File: config.mk
export PLATFORM = asap7
export DESIGN_NAME = pipe_ctrl
export DESIGN_NICKNAME = d
export VERILOG_FILES = /design/src/rtl/pipe_ctrl.sv
export SDC_FILE = /design/constraint.sdc
export NUM_CORES = 1
export LEC_CHECK = 0
export BUFFER_PORTS_ARGS = -buffer_cell BUFx2_ASAP7_75t_R
export CELL_PAD_IN_SITES_DETAIL_PLACEMENT = 0
export CELL_PAD_IN_SITES_GLOBAL_PLACEMENT = 1
export CORE_ASPECT_RATIO = 1.1
export CORE_MARGIN = 2
export CORE_UTILIZATION = 30
export CORNER = TC
export CTS_CLUSTER_DIAMETER = 8
export DETAILED_ROUTE_END_ITERATION = 12
export HOLD_SLACK_MARGIN = 8.0
export PLACE_DENSITY = 0.73
export SLEW_MARGIN = 20
export SYNTH_ARGS = -nofsm -noshare
export SYNTH_HDL_FRONTEND = slang
export SYNTH_SLANG_ARGS = --single-unit
File: constraint.sdc
# times in ps, capacitances in fF
create_clock -name clk -period 195 [get_ports clk]
set_clock_uncertainty 10 [all_clocks]
set_input_delay 29.25 -clock clk [delete_from_list [all_inputs] [get_ports clk]]
set_output_delay 29.25 -clock clk [all_outputs]
set_load 2 [all_outputs]
File: src/rtl/pipe_ctrl.sv
// Pipeline hazard controller: per-stage stall/flush generation and tracking of
// in-flight instruction fetches so that responses to squashed fetches are dropped.
module pipe_ctrl #(
    parameter int NSTAGE = 6,
    parameter int MSTAGE = 3,
    parameter int MAXOUT = 2
) (
    input  logic              clk,
    input  logic              reset,
    input  logic [NSTAGE-1:0] stall_req,
    input  logic              i_req,
    input  logic              i_data_ok,
    input  logic              d_req,
    input  logic              d_data_ok,
    input  logic              excep,
    input  logic              redirect,
    output logic [NSTAGE-1:0] stall,
    output logic [NSTAGE-1:0] flush,
    output logic              i_drop,
    output logic              i_busy
);

    localparam int CW = $clog2(MAXOUT + 1);
    localparam logic [CW-1:0] MAX_C  = CW'(MAXOUT);
    localparam logic [CW-1:0] ZERO_C = {CW{1'b0}};
    localparam logic [CW-1:0] ONE_C  = CW'(1);
    // Stages at or below the memory stage are squashed by an exception.
    localparam logic [NSTAGE-1:0] LOW_MASK = NSTAGE'((64'd1 << (MSTAGE + 1)) - 64'd1);

    typedef enum logic [0:0] {RUN = 1'b0, DRAIN = 1'b1} state_e;

    logic [CW-1:0]     out_cnt_q, out_cnt_d;
    logic [CW-1:0]     drop_cnt_q, drop_cnt_d;
    state_e            state_q, state_d;

    logic              fetch_wait_s;
    logic              d_wait_s;
    logic              redir_ok_s;
    logic              flush_ev_s;
    logic              dec_s;
    logic [NSTAGE-1:0] req_s;
    logic [NSTAGE-1:0] stall_base_s;
    logic [NSTAGE-1:0] flush_base_s;
    logic [NSTAGE-1:0] stall_s;
    logic [NSTAGE-1:0] flush_s;

    // Hold requests, cascaded stalls and bubbles, then exception/redirect overrides.
    always_comb begin
        fetch_wait_s = (state_q == DRAIN) | ((out_cnt_q != ZERO_C) & ~i_data_ok);
        d_wait_s     = d_req & ~d_data_ok;
        req_s        = stall_req;
        req_s[0]     = req_s[0] | fetch_wait_s;
        req_s[MSTAGE] = req_s[MSTAGE] | d_wait_s;
        flush_base_s = {NSTAGE{1'b0}};
        for (int k = 0; k < NSTAGE; k++) begin
            stall_base_s[k] = |(req_s >> k);
        end
        for (int k = 1; k < NSTAGE; k++) begin
            flush_base_s[k] = stall_base_s[k-1] & ~stall_base_s[k];
        end
        redir_ok_s = redirect & ~stall_base_s[1];
        flush_ev_s = excep | redir_ok_s;
        if (excep) begin
            stall_s = stall_base_s & ~LOW_MASK;
            flush_s = flush_base_s | LOW_MASK;
        end else if (redir_ok_s) begin
            stall_s    = stall_base_s;
            flush_s    = flush_base_s;
            stall_s[0] = 1'b0;
            flush_s[0] = 1'b1;
        end else begin
            stall_s = stall_base_s;
            flush_s = flush_base_s;
        end
    end

    // Next-state for outstanding-fetch count, stale-response count and FSM.
    always_comb begin
        dec_s = i_data_ok & (out_cnt_q != ZERO_C);
        if (i_req && i_data_ok) begin
            out_cnt_d = out_cnt_q;
        end else if (i_req && (out_cnt_q != MAX_C)) begin
            out_cnt_d = out_cnt_q + ONE_C;
        end else if (dec_s) begin
            out_cnt_d = out_cnt_q - ONE_C;
        end else begin
            out_cnt_d = out_cnt_q;
        end
        // A response arriving with the flush is itself squashed, not counted as stale.
        if (flush_ev_s) begin
            drop_cnt_d = dec_s ? (out_cnt_q - ONE_C) : out_cnt_q;
        end else if (i_data_ok && (drop_cnt_q != ZERO_C)) begin
            drop_cnt_d = drop_cnt_q - ONE_C;
        end else begin
            drop_cnt_d = drop_cnt_q;
        end
        state_d = (drop_cnt_d != ZERO_C) ? DRAIN : RUN;
    end

    // State registers with asynchronous active-low reset.
    always_ff @(posedge clk or negedge reset) begin
        if (!reset) begin
            out_cnt_q  <= ZERO_C;
            drop_cnt_q <= ZERO_C;
            state_q    <= RUN;
        end else begin
            out_cnt_q  <= out_cnt_d;
            drop_cnt_q <= drop_cnt_d;
            state_q    <= state_d;
        end
    end

    assign stall  = stall_s;
    assign flush  = flush_s;
    assign i_drop = i_data_ok & (state_q == DRAIN);
    assign i_busy = (out_cnt_q == MAX_C);

endmodule

# Word level (Yosys, flattened, before mapping)
# Cells that the tools add are included.
word_totals:
  reg_bits: 5
  input_bits: 14
  out_inout_bits: 14
  word_cells: 49
op_classes:
  add_sub_neg: 3
  n_eq_ne: 2
  mux: 9
  bitwise_logic: 21
  reduce_logical: 11
op_table:
  columns: ["op", "n"]
  rows:
  - ["bitwise AND 1 bit", 10]
  - ["two-way mux 2 bit", 4]
  - ["two-way mux 4 bit", 2]
  - ["inverter 1 bit", 7]
  - ["nonzero test 2 bit", 3]
  - ["OR reduction 6 bit", 1]
  - ["OR reduction 5 bit", 1]
  - ["OR 1 bit", 4]
  - ["OR reduction 4 bit", 1]
  - ["subtractor 2 x 1 -> 2 bit, second input constant", 2]
  - ["logical AND 1 bit", 3]
  - ["two-way mux 1 bit", 3]
  - ["OR reduction 3 bit", 1]
  - ["adder 2 x 1 -> 2 bit, second input constant", 1]
  - ["equality test 2 bit, second input constant", 1]
  - ["inequality test 2 bit, second input constant", 1]
  - ["OR reduction 2 bit", 1]

# Logic depth before layout (Yosys ltp)
# Gate-level depths: netlist of run 1.
logic_depth:
  depth_word: 10
  ltp_mapped: 6
  ltp_nobuf: 5

# Worst setup path after synthesis of run 1
# Ideal clock, no wire load.
synth_path:
  path_type: "register to output"
  start: "register out_cnt_q[1]"
  end: "output port flush[1]"
  arrival_ps: 180.1
  required_ps: 155.8
  path_slack_ps: -24.4
  path_stages_with_launch: 5
  n_path_buf: 0
  cell_sequence: "DFFASRHQNx1 -> INVx1 -> OA21x2 -> OR3x1 -> AO21x1"
synth_via:
  elab_chain_cells: 7
synth_lines:
  columns: ["item", "line_no", "text"]
  rows:
  - ["start: declaration", "32", "logic [CW-1:0] out_cnt_q, out_cnt_d;"]
  - ["start signal: assignment", "107", "out_cnt_q <= out_cnt_d;"]
  - ["nonzero test 2 bit", "49", "fetch_wait_s = (state_q == DRAIN) | ((out_cnt_q != ZERO_C) & ~i_data_ok);"]
  - ["bitwise AND 1 bit", "49", null]
  - ["OR 1 bit", "49", null]
  - ["OR 1 bit", "52", "req_s[0] = req_s[0] | fetch_wait_s;"]
  - ["OR reduction 6 bit", "56", "stall_base_s[k] = |(req_s >> k);"]
  - ["bitwise AND 1 bit", "59", "flush_base_s[k] = stall_base_s[k-1] & ~stall_base_s[k];"]
  - ["two-way mux 4 bit", "63", "if (excep) begin"]
  - ["end: declaration", "18", "output logic [NSTAGE-1:0] flush,"]
# Every way passes these cells.

# Worst setup path after layout of run 1
# Ends and elaborated chain as after synthesis.

==> reports/metrics.cfg, run 1 <==
[status]
outcome=finished, violations left
violations=negative setup slack

[cells_and_area]
stdcell_area_sq_um=13.41
syn2layout_area_growth_pct=75.92
finalNonFillerCells=151
multiInputGateArea_sq_um=5.016
drive_gt1_frac=0.6261
fill_cells=157
register_area_sq_um=1.895
final_common_cell=BUFx2
layout_common_cells=25 x BUFx2, 19 x BUFx3, 7 x INVx1
final_core_util=0.5808
final_nets=130
diodes=0

[sta]
grt_setup_unrepaired=yes
setup_viol=3
setup-tns-final_ps=-99.27
fmax_mhz=4036
relSlewSlack=0.8506
finalMaxSlewViolations=0
min_period_ps=247.8
period_share=1.271
hold_viol_final=0
timing.hold.ws_ps=23.11
setup_ws_ps=-52.80
tightest_slew_ps=47.82

[power]
p_total_uw=241.3
p_switching_uw=85.66
sequentialPowerShare=0.241
power_frac_comb=0.620
netSwitchingFraction=0.3550
clkPwrFrac=0.139
power.leakage_nw=11.27
p_per_area_mw_per_mm2=17990
internal-power_uw=155.6
vdd_drop_max_uv=7716

[clocking]
clock-sinks=5
cts_buffers=3
root_buffer=BUFx2
insertion_delay_ps=36
path_clk_slew_ps=13
clock_path_buffers=2
cts_tree=done
htree_levels=1

[global_route]
overflow=0
grt_pass1_wl_um=318
track_usage=0.03058
grt_max_degree=10
grt_pass1_vias=683

[setup_path]
reg2reg_slack_ps=3
end_kind=primary output
slowest_delay_ps=62
crit_fanout=2
rr_startpoint=out_cnt_q[1]
worst-r2r-cell-count=6
slowest_stage=DFFASRHQNx1
path_cells=INVx2 -> OA21x2 -> OR3x1 -> AO21x1 -> BUFx3
r2r-end=state_q
critPathRequiredTime_ps=156
crit_path_start_kind=flop
endpoint=flush[1]
crit_type=flop to primary output
cp-startpoint=out_cnt_q[1]
arrival_ps=209

[place]
dp_slack_ps=-22.50
place_congestion=0.4640
placed_cell_area_sq_um=11.40
port_buffers=27
dp_hpwl_um=170.3
dpl.cell_count=140

[synth]
synthCells=65
async_flop_share=1.000
syn-cell-area_sq_um=7.625
synth_area_per_cell_sq_um=0.1173
synth_flop_cell=DFFASRHQNx1
yosys_warnings=1
ys_ff_latch=5
ys_seq_area_frac=0.2486
synth.distinct_cells=25

[drt]
drcViolationCount=0
drt-total-wl_um=202
drt_iter0_markers=13
routedWlPerCell_um=1.338
vias=744
antenna_left=0
vias_per_cell=4.927
dr.pass1.iters=3

[floorplan]
die_w_um=8.806
core_area_sq_um=23.09
ios=28
die_h_um=9.287
start_util=0.3302
rows=18
die_area_sq_um=81.78

[job]
drv_cap=0

[hold_path]
min_path_type=input pin to asynchronous set/reset pin

## power by group through the flow
stage | logic, mW | registers [mW] | clock network (mW)
2_1_floorplan | 0.0734 | 0.0640 | 0
3_3_place_gp | 0.120 | 0.0583 | 0
3_5_place_dp | 0.120 | 0.0583 | 0
4_1_cts | 0.147 | 0.0577 | 0.0341
5_1_grt | 0.156 | 0.0591 | 0.0364
6_report | 0.150 | 0.0581 | 0.0335
## routing by layer
metal | GRT usage | wire, um
M2 | 0.05464 | 69
M3 | 0.05906 | 99
M5 | 0.02647 | 21
M4 | 0.009980 | 12
M6 | 0 | 0
M7 | 0 | 0
## cell usage after synthesis (2+ instances only)
master       instances  area, sq um
OA21x2               4       0.4082
INVx1               11       0.4811
NOR2x1               6       0.5249
OR4x1                3       0.3062
BUFx2                3       0.2187
NAND2x1              2       0.1750
AOI21x1              2       0.2333
AO21x1               4       0.3499
DFFASRHQNx1          5        1.895
NOR3x1               2       0.3208
AND2x2               5       0.4374
AND3x1               5       0.4374
## final cells by class
class / instances / area share
tie cells: 5 / 0.01630
multi-input cells: 43 / 0.3739
inverters: 12 / 0.04783
clock buffers: 4 / 0.02174
repair buffers: 46 / 0.3207
well taps: 36 / 0.07826
flip-flops and latches: 5 / 0.1413
## how the worst min path moves through the flow
| stage | depth (start not counted) | end | startpoint |
|---|---|---|---|
| 2_1_floorplan | 0 | drop_cnt_q[0] | reset |
| 3_3_place_gp | 1 | state_q | reset |
| 3_5_place_dp | 1 | out_cnt_q[0] | reset |
| 4_1_cts | 4 | drop_cnt_q[0] | reset |
| 5_1_grt | 4 | state_q | reset |
| 6_report | 4 | drop_cnt_q[0] | reset |
## sequential cells by signal (all words and copies together) (netlist names)
register / count
state_q: 1
drop_cnt_q: 2
out_cnt_q: 2
## cell families after synthesis
| kind of cell | Yosys count | synth area share |
|---|---|---|
| simple gates | 28 | 0.3901 |
| other cells | 1 | 0.005736 |
| xor+xnor | 1 | 0.02103 |
| buf+inv | 16 | 0.1338 |
| flops | 5 | 0.2486 |
| compound gates | 14 | 0.2008 |
## timing repair
item,CTS,global route
hold buffers,3,0
gates cloned,0,0
endpoints found under the setup margin,8,7
resized for setup,23,8
endpoints found under the hold margin,5,0
pin swaps,7,2
setup buffers,4,1
## worst max-delay path, delay by kind of cell, from the launching register on
| kind | cells | cell delay [ps] |
|---|---|---|
| and+or+nand+nor | 1 | 29 |
| AOI/OAI and AO/OA | 2 | 49 |
| DFF | 1 | 62 |
| buffers and inverters | 2 | 32 |
Power figures use the tool's default switching activity.
==> run 2, diff against run 1 <==
BUFFER_PORTS_ARGS = unset   (was -buffer_cell BUFx2_ASAP7_75t_R)
CORE_UTILIZATION = 39   (was 30)
DONT_BUFFER_PORTS = 1   (was unset)
==> run 2 against run 1 <==
The flow still finishes with violations (negative setup slack); utilization shrank 0.69 points; die area is 13% lower; critical path depth decreased by 1; maximum frequency up 6.8%; critical path type unchanged; critical endpoint unchanged.
==> reports/metrics.cfg, run 2 (synthesis results as in run 1) <==
[status]
outcome=finished, violations left
violations=negative setup slack

[floorplan]
ios=28  ; unchanged
rows=16  ; -2
start_util=0.4245  ; +0.09433
die_w_um=8.216  ; -6.7%
die_h_um=8.638  ; -7.0%
die_area_sq_um=70.97  ; -13%
core_area_sq_um=17.96  ; -22%

[sta]
setup_ws_ps=-37.00  ; +15.80 ps
finalMaxSlewViolations=0  ; unchanged
setup_viol=3  ; unchanged
setup-tns-final_ps=-87.12  ; +12.16 ps
fmax_mhz=4310  ; +6.8%
min_period_ps=232.0  ; -15.80 ps
period_share=1.190  ; -0.08105
tightest_slew_ps=42.28  ; -5.532 ps
hold_viol_final=0  ; unchanged
grt_setup_unrepaired=yes
relSlewSlack=0.8679  ; +0.01729
timing.hold.ws_ps=10.16  ; -12.95 ps

[clocking]
root_buffer=BUFx2
cts_tree=done
clock_path_buffers=2  ; unchanged
insertion_delay_ps=36  ; about the same
htree_levels=1  ; unchanged
clock-sinks=5  ; unchanged
path_clk_slew_ps=13  ; about the same
cts_buffers=3  ; unchanged

[power]
power.leakage_nw=7.340  ; -35%
vdd_drop_max_uv=5702  ; -26%
p_total_uw=214.5  ; -11%
p_per_area_mw_per_mm2=20810  ; +16%

[drt]
drcViolationCount=0  ; unchanged
drt-m2-wl_um=61  ; -12%
m3_length_um=81  ; -18%
dr_wl_m4_um=19  ; +58%
drt-total-wl_um=184  ; -8.9%
drt_iter0_markers=13  ; unchanged
vias_per_cell=5.273  ; +7.0%
vias=638  ; -14%
routedWlPerCell_um=1.521  ; +14%
antenna_left=0  ; unchanged
dr.pass1.iters=3  ; unchanged

[place]
port_buffers=0  ; -100%
dp_hpwl_um=154.7  ; -9.2%
placed_cell_area_sq_um=9.229  ; -19%
place_congestion=0.5031  ; +8.4%

[setup_path]
critPathRequiredTime_ps=156  ; about the same
crit_fanout=2  ; unchanged
cp-startpoint=out_cnt_q[0]
r2r-end=drop_cnt_q[0]
crit_path_start_kind=flop
end_kind=primary output
rr_startpoint=out_cnt_q[0]
endpoint=flush[1]
worst-r2r-cell-count=5  ; -1
arrival_ps=193  ; -16 ps
crit_type=flop to primary output
reg2reg_slack_ps=9  ; +5 ps

[hold_path]
min_path_cells=2
min_path_type=input pin to flop

[global_route]
overflow=0  ; unchanged
grt_max_degree=10  ; unchanged
track_usage=0.03395  ; +0.003372
grt_pass1_wl_um=300  ; -5.7%
grt_pass1_vias=655  ; -4.1%

[cells_and_area]
layout_common_cells=15 x BUFx3, 10 x INVx1, 9 x BUFx2
final_nets=104  ; -20%
reg_top3=drop_cnt_q (2), out_cnt_q (2), state_q (1)
drive_gt1_frac=0.4719  ; -0.1542
fill_cells=116  ; -26%
diodes=0  ; unchanged
final_common_cell=BUFx3
syn2layout_area_growth_pct=35.19
stdcell_area_sq_um=10.31  ; -23%

[job]
drv_cap=0  ; unchanged

==> run 2: cell types whose count changed in the layout (fill, tap and decap cells not counted), moves of 2 or more <==
cell     change
AND3x1       +2
AND3x4       -2
BUFx12f      -2
BUFx2       -16
BUFx3        -4
BUFx6f       -4
INVx1        +3
==> run 2: layer usage <==
| layer | global-route usage | share of wire |
|---|---|---|
| M4 | 0.01675 | 0.10 |
| M5 | 0.03299 | 0.12 |
| M3 | 0.06090 | 0.44 |
| M6 | 0 | 0 |
| M7 | 0 | 0 |
| M2 | 0.05815 | 0.33 |
==> run 2: through the flow <==
stage,worst slack [ps],cells,utilization
after floorplan,-16.64,69,-
after global placement,-0.7209,108,0.5138
after detailed placement,-1.110,108,0.5138
after CTS,-36.34,120,0.5649
after global routing,-44.02,121,0.5739
final,-37.00,121,0.5739
==> run 2: power breakdown <==
part           internal, mW  switching [mW]
Combinational        0.0691          0.0556
Clock                0.0205          0.0133
Sequential           0.0471         0.00893
==> run 2: timing repair <==
action / CTS / global route
hold buffers: 5 / 0
endpoints found under the hold margin: 7 / 0
pin swaps: 2 / 0
setup buffers: 3 / 2
resized for setup: 0 / 2
setup endpoints to repair: 4 / 3
==> run 2: worst min-delay path by stage <==
stage          slack (ps)             to       from
2_1_floorplan          -2  drop_cnt_q[0]      reset
3_3_place_gp           -2  drop_cnt_q[0]      reset
3_5_place_dp           -2  drop_cnt_q[0]      reset
4_1_cts                10        state_q  i_data_ok
5_1_grt                 9        state_q  i_data_ok
6_report               10        state_q  i_data_ok
==> run 2: final cells by class <==
cell class	count	area, sq um	area share
multi-input combinational	43	4.739	0.4597
tie	5	0.2187	0.02122
tap	32	0.9331	0.09052
sequential	5	1.895	0.1839
inverter	12	0.5540	0.05375
clock buffer	4	0.2916	0.02829
timing repair buffer	20	1.677	0.1627
==> run 2: worst max-delay path, cell delays in order, from the launching register on <==
cell and delay [ps]:
DFFASRHQNx1 59, INVx1 15, OA21x2 27, OR3x1 28
AO21x2 27
==> run 3, diff against run 2 <==
CORE_UTILIZATION = 29   (was 39)
PLACE_DENSITY = 0.57   (was 0.73)
==> run 3 against run 2 <==
The run still ends with negative setup slack unresolved; critical endpoint unchanged; utilization decreased by 15 points; sequential share of layout area decreased by 0.21 points; critical path depth unchanged; final area increased by 1.1%; first-iteration DRC count decreased by 85%; combinational power increased by 5%; critical path type unchanged; global-route usage decreased by 0.62 points; clock power about the same; count of clock-buffer cells in the layout unchanged.
==> reports/metrics.cfg, run 3 (synthesis results as in run 1) <==
[power]
internal-power_uw=141.8  ; +3.8%
netSwitchingFraction=0.3572  ; -0.005532
sequentialPowerShare=0.252  ; -0.009
vdd_drop_max_uv=6306  ; +11%
power_frac_comb=0.596  ; +0.015
p_per_area_mw_per_mm2=21170  ; +1.7%
p_switching_uw=78.83  ; +1.3%
power.leakage_nw=7.477  ; +1.9%
p_total_uw=220.7  ; +2.9%
clkPwrFrac=0.152  ; -0.005

[drt]
vias_per_cell=5.200  ; -1.4%
drt_iter0_markers=2  ; -11
dr.pass1.iters=2  ; -1
vias=650  ; +1.9%
routedWlPerCell_um=1.512  ; -0.57%
antenna_left=0  ; unchanged
drcViolationCount=0  ; unchanged
drt-total-wl_um=189  ; +2.7%

[place]
dp_hpwl_um=156.4  ; +1.1%
placed_cell_area_sq_um=9.404  ; +1.9%
port_buffers=0  ; unchanged
place_congestion=0.4701  ; -6.6%

[floorplan]
die_w_um=8.889  ; +8.2%
die_h_um=9.378  ; +8.6%
start_util=0.3093  ; -0.1152
ios=28  ; unchanged
die_area_sq_um=83.36  ; +17%
rows=19  ; +3
core_area_sq_um=24.65  ; +37%

[clocking]
insertion_delay_ps=36  ; about the same
path_clk_slew_ps=13  ; about the same
htree_levels=1  ; unchanged
root_buffer=BUFx2
cts_buffers=3  ; unchanged
cts_tree=done
clock-sinks=5  ; unchanged
clock_path_buffers=2  ; unchanged

[setup_path]
arrival_ps=193  ; about the same
critPathBufInv=1  ; unchanged
crit_family=flip-flops
end_kind=primary output
path_depth=4  ; unchanged
crit_type=flop to primary output
path_cells=INVx1 -> OA21x2 -> OR3x1 -> AO21x1
slowest_delay_ps=58  ; about the same
crit_fanout=2  ; unchanged
slowest_stage=DFFASRHQNx1
worst-r2r-cell-count=6  ; +1
crit_path_start_kind=flop
critPathRequiredTime_ps=156  ; about the same

[cells_and_area]
reg_top3=drop_cnt_q (2), out_cnt_q (2), state_q (1)
final_common_cell=BUFx3
layout_common_cells=12 x BUFx3, 10 x INVx1, 8 x BUFx2
diodes=0  ; unchanged
fill_cells=151  ; +30%
stdcell_area_sq_um=10.42  ; +1.1%
syn2layout_area_growth_pct=36.72
multiInputGateArea_sq_um=4.724  ; -0.31%
drive_gt1_frac=0.4483  ; -0.02363
register_area_sq_um=1.895  ; unchanged
final_core_util=0.4228  ; -0.1510
final_nets=102  ; -1.9%

[sta]
fmax_mhz=4303  ; -0.18%
relSlewSlack=0.8191  ; -0.04876
timing.hold.ws_ps=7.905  ; -2.256 ps
tightest_slew_ps=57.89  ; +15.60 ps
finalMaxSlewViolations=0  ; unchanged
min_period_ps=232.4  ; +0.4252 ps
setup_ws_ps=-37.42  ; -0.4252 ps
grt_setup_unrepaired=yes
period_share=1.192  ; +0.002181
setup_viol=4  ; +1
hold_viol_final=0  ; unchanged

[global_route]
overflow=0  ; unchanged
grt_pass1_vias=620  ; -5.3%
grt_max_degree=12  ; +2
track_usage=0.02771  ; -0.006242
grt_pass1_wl_um=291  ; -3.0%

[hold_path]
min_path_type=input pin to asynchronous set/reset pin

[status]
outcome=finished, violations left
violations=negative setup slack

[job]
drv_cap=0  ; unchanged

==> run 3: changes by cell type in the layout (fill, tap and decap cells not counted) <==
cell / before / now
AO21x1: 3 / 4
AO21x2: 2 / 1
BUFx2: 9 / 8
BUFx3: 15 / 12
BUFx6f: 0 / 2
==> run 3: power groups by stage <==
stage,clock network [mW],registers [mW],logic (mW)
finish,0.0336,0.0557,0.131
global route,0.0352,0.0566,0.138
CTS,0.0336,0.0558,0.114
detailed placement,0,0.0564,0.108
global placement,0,0.0563,0.107
floorplan,0,0.0640,0.0734
==> run 3: area by class of cell <==
cell class / instances / share of cell area
flip-flops and latches: 5 / 0.1818
tie cells: 5 / 0.02098
repair buffers: 18 / 0.1566
multi-input cells: 43 / 0.4531
inverters: 12 / 0.05315
well taps: 38 / 0.1063
clock buffers: 4 / 0.02797
==> run 3: worst min-delay path: stages <==
cell and delay (ps):
BUFx2 13, BUFx2 16, BUFx2 24
==> run 3: worst paths after layout <==
kind                                    start       endpoint  slack, ps
worst max-delay path             out_cnt_q[0]       flush[1]        -37
worst max register to register   out_cnt_q[1]  drop_cnt_q[0]         -2
min in group clk                    i_data_ok        state_q         10
max in group asynchronous               reset   out_cnt_q[1]        152
worst min-delay path                    reset  drop_cnt_q[0]          8
worst min register to register  drop_cnt_q[0]  drop_cnt_q[1]         70
==> run 3: repair_timing <==
| action | in CTS | in global routing |
|---|---|---|
| setup buffers | 1 | 2 |
| pin swaps | 0 | 1 |
| endpoints found under the setup margin | 3 | 3 |
| hold buffers | 4 | 0 |
| gates resized for setup | 0 | 3 |
| hold endpoints to repair | 7 | 0 |
==> run 3: metal layers <==
layer,part of all wire,vias up,wire [um],track usage
M2,0.33,343,62,0.04948
M1,-,250,-,-
M3,0.46,35,86,0.05327
M5,0.13,0,24,0.02363
M7,0,-,0,0
M6,0,0,0,0
M4,0.079,22,15,0.009911
==> run 3: through the flow <==
stage	setup TNS, ps	setup slack, ps	std cells
after floorplan	-16.90	-16.64	69
after global placement	-1.665	-1.665	114
after detailed placement	-3.761	-2.215	114
after CTS	-79.75	-38.39	123
after global routing	-118.0	-43.99	125
final	-85.23	-37.42	125
